## src/rtl/fifo_rd_stream.sv

```systemverilog
// fifo_rd_stream: drains a registered-read FIFO into a valid/ready stream, tagging every BURST_LEN-th beat
module fifo_rd_stream #(
    parameter int WIDTH     = 8,
    parameter int BURST_LEN = 4
) (
    input  logic             clk,
    input  logic             rst_n,
    input  logic             en,
    input  logic             fifo_empty,
    input  logic [WIDTH-1:0] fifo_rd_data,
    output logic             fifo_rd_en,
    output logic             m_valid,
    input  logic             m_ready,
    output logic [WIDTH-1:0] m_data,
    output logic             m_last,
    output logic             busy
);
    localparam int BW = BURST_LEN > 1 ? $clog2(BURST_LEN) : 1;
    localparam logic [BW-1:0] LAST_BEAT = BW'(BURST_LEN - 1);
    logic [1:0]       occ;
    logic [1:0]       level;
    logic             inflight;
    logic             head;
    logic             tail;
    logic             pop;
    logic [BW-1:0]    beat;
    logic [WIDTH-1:0] mem [2];
    assign pop        = m_valid & m_ready;
    assign level      = occ + {1'b0, inflight} - {1'b0, pop};
    assign fifo_rd_en = rst_n & en & ~fifo_empty & (level < 2'd2);
    assign m_valid    = occ != 2'd0;
    assign m_data     = mem[head];
    assign m_last     = m_valid & (beat == LAST_BEAT);
    assign busy       = m_valid | inflight;
    always_ff @(posedge clk) begin
        if (!rst_n) begin
            occ      <= '0;
            inflight <= 1'b0;
            head     <= 1'b0;
            tail     <= 1'b0;
            beat     <= '0;
            mem[0]   <= '0;
            mem[1]   <= '0;
        end else begin
            occ      <= level;
            inflight <= fifo_rd_en;
            if (inflight) begin
                mem[tail] <= fifo_rd_data;
                tail      <= ~tail;
            end
            if (pop) begin
                head <= ~head;
                beat <= beat == LAST_BEAT ? '0 : beat + 1'b1;
            end
        end
    end
endmodule

```

## config.mk

```make
export PLATFORM = asap7
export DESIGN_NAME = fifo_rd_stream
export DESIGN_NICKNAME = d
export VERILOG_FILES = /design/src/rtl/fifo_rd_stream.sv
export SDC_FILE = /design/constraint.sdc
export NUM_CORES = 1
export LEC_CHECK = 0
export BUFFER_PORTS_ARGS = -buffer_cell BUFx2_ASAP7_75t_R
export CORE_MARGIN = 2
export CORE_UTILIZATION = 40
export CORNER = BC
export DETAILED_ROUTE_END_ITERATION = 8
export SLEW_MARGIN = 40
export SYNTH_ARGS = -nofsm -noshare
export SYNTH_HDL_FRONTEND = slang
export SYNTH_SLANG_ARGS = --single-unit
```

## constraint.sdc

```tcl
# times in ps, capacitances in fF
create_clock -name clk -period 380 [get_ports clk]
set_clock_uncertainty 15 [all_clocks]
set_input_delay 19 -clock clk [delete_from_list [all_inputs] [get_ports clk]]
set_output_delay 19 -clock clk [all_outputs]
set_load 0.5 [all_outputs]
```

Yosys cells after proc, flatten, opt, wreduce, memory -nomap -nowiden
Memories as Yosys holds them, arrays and structs flattened. A register that Yosys moved wholly into a read port is not among the register bits.
Index checks and enable logic that the tools add are counted.
{"block": "classes", "addsub": 3, "order_cmp": 1, "eq_ne": 1, "mux": 10, "n_bitwise": 9, "reduce_logical": 2}
{"op": "$mux W1", "count": 8}
{"op": "$mux W8", "count": 1}
{"op": "$reduce_or A8 Y1", "count": 1}
{"op": "$and A1 B1 Y1", "count": 5}
{"op": "$not A1 Y1", "count": 3}
{"op": "$add A2 B1 Y2", "count": 1}
{"op": "$add A2 B1 Y2 const B", "count": 1}
{"op": "$eq A2 B2 Y1 const B", "count": 1}
{"op": "$lt A2 B2 Y1 const B", "count": 1}
{"op": "$mux W2", "count": 1}
{"op": "$reduce_bool A2 Y1", "count": 1}
{"op": "$sub A2 B1 Y2", "count": 1}
{"op": "$or A1 B1 Y1", "count": 1}
{"block": "totals", "regBits": 7, "mem_bits_rw": 16, "inputBits": 13, "output_inout_bits": 12, "wordCells": 32, "n_memories": 1}
{"memory": "mem", "words": 2, "width": 8, "rd": 1, "rd_clocked_by_memory_dff": 1, "wr": 2, "line_no": "27", "source": "logic [WIDTH-1:0] mem [2];"}

Logic depth before layout (Yosys ltp)
Gate-level depths: netlist of run 1.
{"block": "logic_depth", "ltp_word": 5, "mapped_depth": 6, "depth_no_buf": 4}

Worst setup path after synthesis of run 1
No wires, ideal clock.
{"block": "synth_path", "path_type": "register to output", "start": "register occ[0]", "end": "output port fifo_rd_en", "arrival_ps": 124.0, "required_ps": 346.0, "setup_slack_ps": 222.0, "path_stages_with_launch": 5, "n_path_buf": 0, "path_cell_list": "DFFHQNx1 > OR4x1 > OAI21x1 > AO21x2 > AND4x2"}
{"block": "synth_via", "elab_chain_cells": 5, "elab_cells_between_ends": 6, "classes_between": "2 x add/sub; 1 x order compare; 2 x bitwise; 1 x reduce/logical"}
{"item": "from (decl)", "line_no": "20", "source": "logic [1:0] occ;"}
{"item": "from (signal assigned)", "line_no": "45", "source": "occ <= level;"}
{"item": "parallel branches: the longest is 2 deep, another holds $add A2 B1 Y2"}
{"item": "$sub A2 B1 Y2 *", "line_no": "29", "source": "assign level = occ + {1'b0, inflight} - {1'b0, pop};"}
{"item": "$lt A2 B2 Y1 *", "line_no": "30", "source": "assign fifo_rd_en = rst_n & en & ~fifo_empty & (level < 2'd2);"}
{"item": "$and A1 B1 Y1 *", "line_no": "30"}
{"item": "to (decl)", "line_no": "11", "source": "output logic fifo_rd_en,"}
Mark *: on every way between the ends.

Worst setup path after layout of run 1
{"block": "layout_path", "start": "register inflight", "end": "output port fifo_rd_en"}
{"block": "layout_via", "elab_chain_cells": 4}
{"item": "from (decl)", "line_no": "22", "source": "logic inflight;"}
{"item": "from (signal assigned)", "line_no": "46", "source": "inflight <= fifo_rd_en;"}
{"item": "$add A2 B1 Y2", "line_no": "29"}
{"item": "$sub A2 B1 Y2", "line_no": "29"}
{"item": "$lt A2 B2 Y1", "line_no": "30"}
{"item": "$and A1 B1 Y1", "line_no": "30"}
Every way passes these cells.

==> flow_metrics.env, run 1 <==
export IMPL_cellLeakagePower_uw=0.0125
export IMPL_m4_length_um=27
export IMPL_worstMarginPinSlew_ps=104
export IMPL_yosys_area_top_type="DFFHQNx1"
export IMPL_drt_wirelength_per_cell_um=1.37
export IMPL_hold_depth=3
export IMPL_post_cts_setup_buffers=0
export IMPL_vias_per_cell=5.31
export IMPL_ys_ff_latch=24
export IMPL_drv_slew=0
export IMPL_mostFrequentLayoutCell="BUFx2"
export IMPL_port_buffers=24
export IMPL_clockBufferDepth=2
export IMPL_core_area_um2=39.2
export IMPL_synth_area_per_cell_um2=0.133
export IMPL_antenna_left=0
export IMPL_drc=0
export IMPL_critPathCaptureType="output port"
export IMPL_hold_path_endpoint="occ[1]"
export IMPL_max_freq_mhz=4470
export IMPL_grt_pass1_wl_um=483
export IMPL_initial_core_util_pct=41.8
export IMPL_tritoncts_num_buffers=3
export IMPL_m3_length_um=125
export IMPL_crit_path_start="inflight"
export IMPL_diodes=0
export IMPL_rsz0062_at_grt="false"
export IMPL_cp_required_ps=346
export IMPL_nNetsFinal=178
export IMPL_fillers=229
export IMPL_syn_nets=136
export IMPL_reg2reg_from="inflight"
export IMPL_path_class="flop to output port"
export IMPL_fin_area_um2=20.3
export IMPL_ios=25
export IMPL_min_period_ps=224
export IMPL_cp_start_kind="flop"
export IMPL_vias=1109
export IMPL_netlist_instances=123
export IMPL_cp_arrival_ps=190
export IMPL_rows=23
export IMPL_drive_gt1_share_pct=55.2
export IMPL_layout_common_cells="BUFx2, NAND2x1, DFFHQNx1"
export IMPL_wirelength_um=287
export IMPL_overflow=0
export IMPL_worst_r2r_path_depth=5
export IMPL_cap_violations=0
export IMPL_drt_iter0_markers=9
export IMPL_min_from="rst_n"
export IMPL_cts_sinks=24
export IMPL_drt_pass1_iter_count=2
export IMPL_clk_latency_ps=35
export IMPL_ctsHtreeMaxLevel=1
export IMPL_crit_slowest_cell="DFFHQNx1"
export IMPL_ys_top_cells_by_area="DFFHQNx1, NAND2x1, OA211x2, OA21x2, INVx1"
export IMPL_hold_class="input port to flop"
export IMPL_hpwl_um=202
export IMPL_die_y_um=10.4
export IMPL_slew_headroom_pct=67.4
export IMPL_grt_max_degree=27
export IMPL_yosys_warnings=1
export IMPL_gp_congestion=0.496
export IMPL_clockRootBuffer="BUFx2"
export IMPL_clkTransAtPathRegs_ps=28
export IMPL_peakVddDrop_mv=1.98
export IMPL_cts_tree="built"
export IMPL_seq_area_um2=7.00
export IMPL_setup_viol=0
export IMPL_cp_max_fo=7
export IMPL_synth_top_area_share_pct=42.6
export IMPL_die_area_um2=108
export IMPL_multiInputGateArea_um2=7.76
export IMPL_wl_m2_um=118
export IMPL_die_width_um=10.4
export IMPL_fin_crit_sh_pct=58.9
export IMPL_syn_area_um2=16.4
export IMPL_ys_types=22
export IMPL_ff2ff_setup_slack_ps=206
export IMPL_first_global_vias=1122
export IMPL_r2r_end="inflight"
export IMPL_status="finished, final reports clean"
export IMPL_dpl_cell_area_um2=18.5
export IMPL_crit_chain="OR4x1 -> OAI21x1 -> AO21x2 -> AND4x2 -> BUFx2"
export IMPL_yosysSeqAreaShare_pct=42.6
export IMPL_p_per_area_mw_per_mm2=8400
export IMPL_ctsResizeCount=0
export IMPL_final_hold_viol_count=0
export IMPL_critical_path_max_stage_delay_ps=58
export IMPL_setup_tns_ps=0
export IMPL_groute_usage_overall_pct=3.35
export IMPL_area_growth_pct=23.4
==> through the flow <==
| stage | power (µW) | util (%) | hold WS (ps) | std cells | worst slack [ps] |
|---|---|---|---|---|---|
| global route | 176 | 51.7 | 4.96 | 209 | 148 |
| floorplan | 124 | - | 4.83 | 123 | 222 |
| global placement | 132 | 47.2 | 18.1 | 185 | 200 |
| finish | 170 | 51.7 | 4.67 | 209 | 156 |
| detailed placement | 132 | 47.2 | 18.4 | 185 | 199 |
| CTS | 172 | 51.7 | 4.17 | 209 | 155 |
==> power breakdown <==
part / internal (µW) / leakage (µW) / switching (µW) / total, µW
Sequential: 99.1 / 0.00394 / 3.75 / 103
Combinational: 18.7 / 0.00841 / 10.6 / 29.4
Clock: 10.9 / 0.000130 / 27.2 / 38.1
==> sequential cells by signal, indices dropped and copies added (netlist names), named ones only <==
| register | flops |
|---|---|
| occ | 2 |
| head | 1 |
| inflight | 1 |
| beat | 2 |
| mem | 16 |
| tail | 1 |
==> cell families (layout without fill, tap and decap cells) <==
kind of cell	count (synthesis)	count (layout)	synth area share, %
flip-flops	24	24	42.6
AO/OA/AOI/OAI	29	29	19.4
buffers and inverters	23	63	10.1
XOR/XNOR	4	4	3.91
AND/OR/NAND/NOR	43	43	23.9
==> how the worst max path moves through the flow <==
stage,endpoint,slack [ps]
2_1_floorplan,fifo_rd_en,222
3_3_place_gp,fifo_rd_en,200
3_5_place_dp,fifo_rd_en,199
4_1_cts,fifo_rd_en,155
5_1_grt,fifo_rd_en,148
6_report,fifo_rd_en,156
==> layout make-up <==
| class | instances | area share, % |
|---|---|---|
| Inverter | 15 | 3.31 |
| Sequential cell | 24 | 34.5 |
| Multi-Input combinational cell | 76 | 38.3 |
| Clock buffer | 3 | 1.08 |
| Timing Repair Buffer | 45 | 16.2 |
| Tap cell | 46 | 6.62 |
==> worst max-delay path: cells and delay by family (launching register included) <==
family	cells	cell delay, ps
and+or+nand+nor	2	59
DFF	1	58
AOI/OAI and AO/OA	2	23
buffers and inverters	1	13
==> synth_stat cells, drive strengths merged <==
master  instances
BUF             8
NOR2            2
NAND2          27
OAI21           1
OR4             1
XNOR2           2
DFFHQN         24
AND2            6
INV            15
OA21            8
AO21            3
OR2             2
AND4            2
AND3            2
AND5            1
XOR2            2
OA211          17
==> per-layer routing <==
| layer | track usage [%] | vias up | share of wire, % |
|---|---|---|---|
| M6 | 0 | 0 | 0 |
| M7 | 0 | - | 0 |
| M4 | 1.87 | 14 | 9.4 |
| M3 | 6.05 | 52 | 44 |
| M5 | 1.81 | 0 | 4.9 |
| M1 | - | 483 | - |
| M2 | 6.79 | 560 | 41 |
==> repair_timing <==
| item | in CTS | in global routing |
|---|---|---|
| endpoints found under the setup margin | 0 | 0 |
| hold endpoints to repair | 18 | 0 |
| hold buffers | 21 | 0 |
Note: power is estimated with default switching activity, not from simulation.
==> inputs of run 2 (changes only) <==
Settings changed: ABC_AREA set to 1.
Clock period 380 ps to 191 ps, I/O delays scaled along.
==> run 2 against run 1 <==
  * Sequential share of layout area decreased by 3.8 points
  * Worst setup slack worse by 150 ps
  * Synthesized area decreased by 0.18%
  * Routed wire length is 12% higher
==> flow_metrics.env, run 2 <==
export IMPL_cp_start_kind="flop"
export IMPL_worst_r2r_path_depth=8
export IMPL_synth_simple_area_share_pct=18.0
export IMPL_grt_max_degree=17
export IMPL_cellLeakagePower_uw=0.0141
export IMPL_port_buffers=24
export IMPL_yosysSeqAreaShare_pct=42.7
export IMPL_die_area_um2=108
export IMPL_die_width_um=10.4
export IMPL_status="finished, final reports clean"
export IMPL_async_reset_ff_share_pct=0
export IMPL_cp_required_ps=166
export IMPL_nNetsFinal=206
export IMPL_syn_nets=136
export IMPL_slew_headroom_pct=85.2
export IMPL_synth_area_per_cell_um2=0.133
export IMPL_final_hold_viol_count=0
export IMPL_hold_depth=5
export IMPL_drv_slew=0
export IMPL_setup_viol=0
export IMPL_clockRootBuffer="BUFx2"
export IMPL_reg2reg_from="occ[0]"
export IMPL_p_seq_share_pct=58.9
export IMPL_power_internal_uw=249
export IMPL_antenna_left=0
export IMPL_drive_gt1_share_pct=53.1
export IMPL_synth_common_cells="DFFHQNx1, INVx1, NOR2x1, AO21x1"
export IMPL_hold_path_endpoint="mem[0][0]"
export IMPL_min_from="fifo_rd_data[0]"
export IMPL_critPathCaptureType="output port"
export IMPL_cp_max_fo=3
export IMPL_peakVddDrop_mv=4.26
export IMPL_clockBufferDepth=2
export IMPL_regMostFlops="mem"
export IMPL_min_period_ps=185
export IMPL_gp_congestion=0.482
export IMPL_p_sw_uw=87.9
export IMPL_die_y_um=10.4
export IMPL_syn_area_um2=16.4
export IMPL_wirelength_um=321
export IMPL_hpwl_um=228
export IMPL_pwr_share_comb_pct=15.7
export IMPL_synth_compound_area_share_pct=25.8
export IMPL_yosys_warnings=1
export IMPL_clkTransAtPathRegs_ps=34
export IMPL_top_regs="mem x16, beat x2, occ x2"
export IMPL_largest_register_ffs=16
export IMPL_hold_class="input port to flop"
export IMPL_drt_wirelength_per_cell_um=1.35
export IMPL_synth_comb_area_leader="compound AO/OA/AOI/OAI gates"
export IMPL_ios=25
export IMPL_synth_most_common_cell="DFFHQNx1"
export IMPL_netlist_instances=123
export IMPL_crit_chain="NOR2x2 -> NAND2x2 -> XOR2x2 -> AOI21x1 -> BUFx2"
export IMPL_vias=1243
export IMPL_diodes=0
export IMPL_cap_violations=0
export IMPL_mostFrequentLayoutCell="BUFx2"
export IMPL_area_growth_pct=39.9
export IMPL_ff2ff_setup_slack_ps=21
export IMPL_clk_latency_ps=38
export IMPL_rows=23
export IMPL_switching_share_pct=26.1
export IMPL_cp_num_buf_inv=1
export IMPL_p_per_area_mw_per_mm2=14700
export IMPL_initial_core_util_pct=41.8
export IMPL_tritoncts_num_buffers=3
export IMPL_cp_arrival_ps=161
export IMPL_ys_top_cells_by_area="DFFHQNx1, AO22x2, AO22x1, NOR2x1, INVx1"
export IMPL_crit_slowest_cell="DFFHQNx2"
export IMPL_drc=0
export IMPL_synth_top_area_share_pct=42.7
export IMPL_layout_common_cells="BUFx2, INVx1, DFFHQNx1"
export IMPL_path_class="flop to output port"
export IMPL_max_freq_mhz=5390
export IMPL_vias_per_cell=5.22
export IMPL_fin_crit_sh_pct=97.1
export IMPL_grt_pass1_wl_um=534
export IMPL_yosys_area_top_type="DFFHQNx1"
export IMPL_crit_family="flip-flops"
export IMPL_worstMarginPinSlew_ps=47.5
export IMPL_core_area_um2=39.2
export IMPL_crit_path_start="occ[0]"
export IMPL_synthAdderAreaFrac_pct=0
export IMPL_cts_sinks=24
export IMPL_cts_tree="built"
export IMPL_ys_ff_latch=24
export IMPL_p_clk_share_pct=25.4
export IMPL_critical_path_max_stage_delay_ps=53
export IMPL_groute_usage_overall_pct=3.69
export IMPL_fin_util_pct=58.4
export IMPL_overflow=0
export IMPL_synthFlopType="DFFHQNx1"
export IMPL_dp_slack_ps=32.1
export IMPL_ctsHtreeMaxLevel=1
export IMPL_ys_types=27
export IMPL_first_global_vias=1284
export IMPL_setup_slack_ps=5.54
export IMPL_drt_iter0_markers=17
export IMPL_synthXorXnorAreaFrac_pct=3.02
export IMPL_r2r_end="occ[0]"
export IMPL_drt_pass1_iter_count=2
run 2: cell types whose count changed in the layout (fill, tap and decap cells not counted), moves of 6 or more:
cell	previous run	this run
BUFx2	48	68
OA21x2	8	2
OA211x2	17	0
AO22x1	0	8
AO21x1	2	10
NAND2x1	26	5
NOR2x1	2	11
AO22x2	0	8
INVx1	14	21
run 2: cell type report:
cell class / instances / area [µm²]
Tap cell: 46 / 1.34
Sequential cell: 24 / 7.04
Inverter: 27 / 1.31
Timing Repair Buffer: 69 / 5.09
Multi-Input combinational cell: 68 / 7.84
Clock buffer: 3 / 0.219
Clock inverter: 1 / 0.0729
Fill cell: 226 / 16.3
run 2: power by group through the flow:
stage / Combinational, µW / Sequential (µW) / Clock (µW)
final: 52.8 / 198 / 85.6
after global routing: 55.4 / 199 / 90.6
after CTS: 52.2 / 198 / 86.7
after detailed placement: 35.7 / 206 / 0
after global placement: 35.4 / 206 / 0
after floorplan: 24.2 / 206 / 0
run 2: worst reg2reg max path, stage by stage (launching register included):
cell	delay (ps)
DFFHQNx2	54
BUFx3	20
INVx1	8
NAND2x1	11
NAND2x1	15
OAI21x1	8
BUFx2	15
NOR2x1	6
BUFx2	13
run 2: worst max path at each step:
stage	cells after the start	end	slack, ps
after global routing	5	fifo_rd_en	-0.03
after detailed placement	5	fifo_rd_en	32
after floorplan	3	mem[1][0]	45
final	5	fifo_rd_en	6
after CTS	5	fifo_rd_en	2
after global placement	5	fifo_rd_en	34
run 2: timing repair:
item	4_1_cts	5_1_grt
setup buffers	3	0
hold buffers	41	0
setup endpoints to repair	1	1
gates resized for setup	3	5
pin swaps	0	2
hold endpoints to repair	24	0
run 2: per-stage QoR:
stage	instances	hold WS (ps)	total power, µW	setup TNS (ps)	area, µm²
2_1_floorplan	123	-2.98	230	0	16.4
3_3_place_gp	190	9.50	241	0	19.1
3_5_place_dp	190	9.73	242	0	19.1
4_1_cts	238	1.62	337	0	22.7
5_1_grt	238	2.43	345	-0.0341	22.9
6_report	238	1.89	337	0	22.9
run 2: cells by family after synthesis:
family / after synthesis
AO/OA/AOI/OAI: 36
XOR/XNOR: 3
buffers and inverters: 31
flip-flops: 24
AND/OR/NAND/NOR: 29
run 2: layer usage:
layer	wire length [µm]	GRT usage [%]
M7	0	0
M6	0	0
M5	13	1.36
M4	26	1.65
M3	166	8.04
M2	115	6.79
==> inputs of run 3 (changes only) <==
Settings changed: SLEW_MARGIN 40 to 10.
Clock period 191 ps to 190 ps, I/O delays scaled along.
==> run 3 against run 2 <==
  * Clock-buffer cell count unchanged
  * Non-clock buffer count up 1
  * Hold slack improved by 0.14 ps
  * Largest power group unchanged
==> flow_metrics.env, run 3 (synthesis results as in run 2) <==
export IMPL_clockRootBuffer="BUFx2"
export IMPL_die_width_um=10.4
export IMPL_p_seq_share_pct=58.7
export IMPL_mostFrequentLayoutCell="BUFx2"
export IMPL_crit_family="flip-flops"
export IMPL_wirelength_um=316
export IMPL_drt_iter0_markers=20
export IMPL_dpl_cell_count=190
export IMPL_m3_length_um=157
export IMPL_grt_pass1_wl_um=527
export IMPL_drt_wirelength_per_cell_um=1.32
export IMPL_pwr_share_comb_pct=15.6
export IMPL_path_class="flop to output port"
export IMPL_hold_class="input port to flop"
export IMPL_setup_viol=0
export IMPL_vias=1263
export IMPL_critical_path_max_stage_delay_ps=53
export IMPL_slew_headroom_pct=84.7
export IMPL_power_internal_uw=250
export IMPL_worstMarginPinSlew_ps=49.0
export IMPL_nNetsFinal=207
export IMPL_first_global_vias=1258
export IMPL_cp_arrival_ps=161
export IMPL_cts_sinks=24
export IMPL_crit_slowest_cell="DFFHQNx2"
export IMPL_cp_max_fo=3
export IMPL_setup_slack_ps=4.13
export IMPL_drive_gt1_share_pct=52.8
export IMPL_crit_chain="NOR2x2 -> NAND2x1 -> XOR2x2 -> AOI21x1 -> BUFx3"
export IMPL_cp_start_kind="flop"
export IMPL_port_buffers=24
export IMPL_core_area_um2=39.2
export IMPL_ctsHtreeMaxLevel=1
export IMPL_gp_congestion=0.476
export IMPL_die_y_um=10.4
export IMPL_switching_share_pct=26.2
export IMPL_critPathCaptureType="output port"
export IMPL_cts_tree="built"
export IMPL_top_layer="M5"
export IMPL_final_hold_viol_count=0
export IMPL_cp_num_buf_inv=1
export IMPL_top_regs="mem x16, beat x2, occ x2"
export IMPL_p_per_area_mw_per_mm2=14800
export IMPL_clkTransAtPathRegs_ps=31
export IMPL_peakVddDrop_mv=4.21
export IMPL_fin_cells=239
export IMPL_status="finished, final reports clean"
export IMPL_fin_crit_sh_pct=97.8
export IMPL_p_clk_share_pct=25.7
export IMPL_vias_per_cell=5.28
export IMPL_clk_latency_ps=37
export IMPL_clockBufferDepth=2
export IMPL_initial_core_util_pct=41.8
export IMPL_die_area_um2=108
export IMPL_drt_pass1_iter_count=2
export IMPL_fin_area_um2=22.9
export IMPL_cellLeakagePower_uw=0.0142
export IMPL_cp_required_ps=166
export IMPL_groute_usage_overall_pct=3.64
export IMPL_rows=23
export IMPL_fillers=232
export IMPL_drv_slew=0
export IMPL_wl_m2_um=125
export IMPL_min_period_ps=186
export IMPL_m4_length_um=19
export IMPL_area_growth_pct=40.0
export IMPL_overflow=0
export IMPL_regMostFlops="mem"
export IMPL_cap_violations=0
export IMPL_drc=0
export IMPL_dp_slack_ps=31.7
export IMPL_p_sw_uw=89.0
export IMPL_max_freq_mhz=5380
export IMPL_diodes=0
export IMPL_antenna_left=0
export IMPL_grt_max_degree=17
export IMPL_largest_register_ffs=16
export IMPL_tritoncts_num_buffers=3
export IMPL_layout_common_cells="BUFx2, INVx1, DFFHQNx1"
export IMPL_rsz0062_at_grt="true"
export IMPL_ios=25
export IMPL_dpl_cell_area_um2=19.1
export IMPL_hpwl_um=224
-- run 3: routing by layer --
| layer | track usage, % | vias up |
|---|---|---|
| M4 | 1.36 | 17 |
| M5 | 1.43 | 0 |
| M2 | 7.24 | 672 |
| M6 | 0 | 0 |
| M7 | 0 | - |
| M3 | 7.62 | 39 |
| M1 | - | 535 |
-- run 3: final cells by class --
| type | instances | area (µm²) | share of cell area, % |
|---|---|---|---|
| multi-input combinational | 68 | 7.79 | 33.9 |
| inverter | 27 | 1.30 | 5.65 |
| tap | 46 | 1.34 | 5.84 |
| sequential | 24 | 7.04 | 30.7 |
| timing repair buffer | 70 | 5.19 | 22.6 |
| clock buffer | 3 | 0.219 | 0.953 |
| clock inverter | 1 | 0.0729 | 0.318 |
-- run 3: final timing paths --
path / depth (start not counted) / endpoint / slack [ps] / startpoint
max: 5 / fifo_rd_en / 4 / occ[0]
min: 6 / inflight / 2 / en
max reg2reg: 5 / beat[1] / 21 / occ[1]
min reg2reg: 1 / flop / 29 / head
-- run 3: what timing repair did --
item | 4_1_cts | 5_1_grt
gates resized for setup | 3 | 4
pin swaps | 0 | 1
setup buffers | 4 | 0
endpoints found under the hold margin | 24 | 0
hold buffers | 41 | 0
endpoints found under the setup margin | 1 | 2
cloned | 0 | 0
-- run 3: metrics by stage --
stage | power, µW | hold slack [ps] | utilization, % | setup TNS, ps
finish | 339 | 2.02 | 58.5 | 0
global route | 348 | 1.11 | 58.5 | -2.00
detailed placement | 243 | 9.66 | 48.8 | 0
floorplan | 231 | -3.03 | - | 0
global placement | 243 | 9.40 | 48.8 | 0
CTS | 341 | 1.29 | 58.1 | 0
-- run 3: power by group through the flow --
stage	Clock (µW)	Combinational, µW	Sequential (µW)
after floorplan	0	24.3	207
final	87.1	53.0	199
after global routing	92.6	55.9	200
after global placement	0	35.7	207
after CTS	89.0	52.6	199
after detailed placement	0	35.8	207
-- run 3: tightest hold or removal path, stage by stage --
cell and delay (ps):
BUFx2 10, INVx1 5, OR3x1 12, BUFx2 14
AOI21x1 5, BUFx2 12
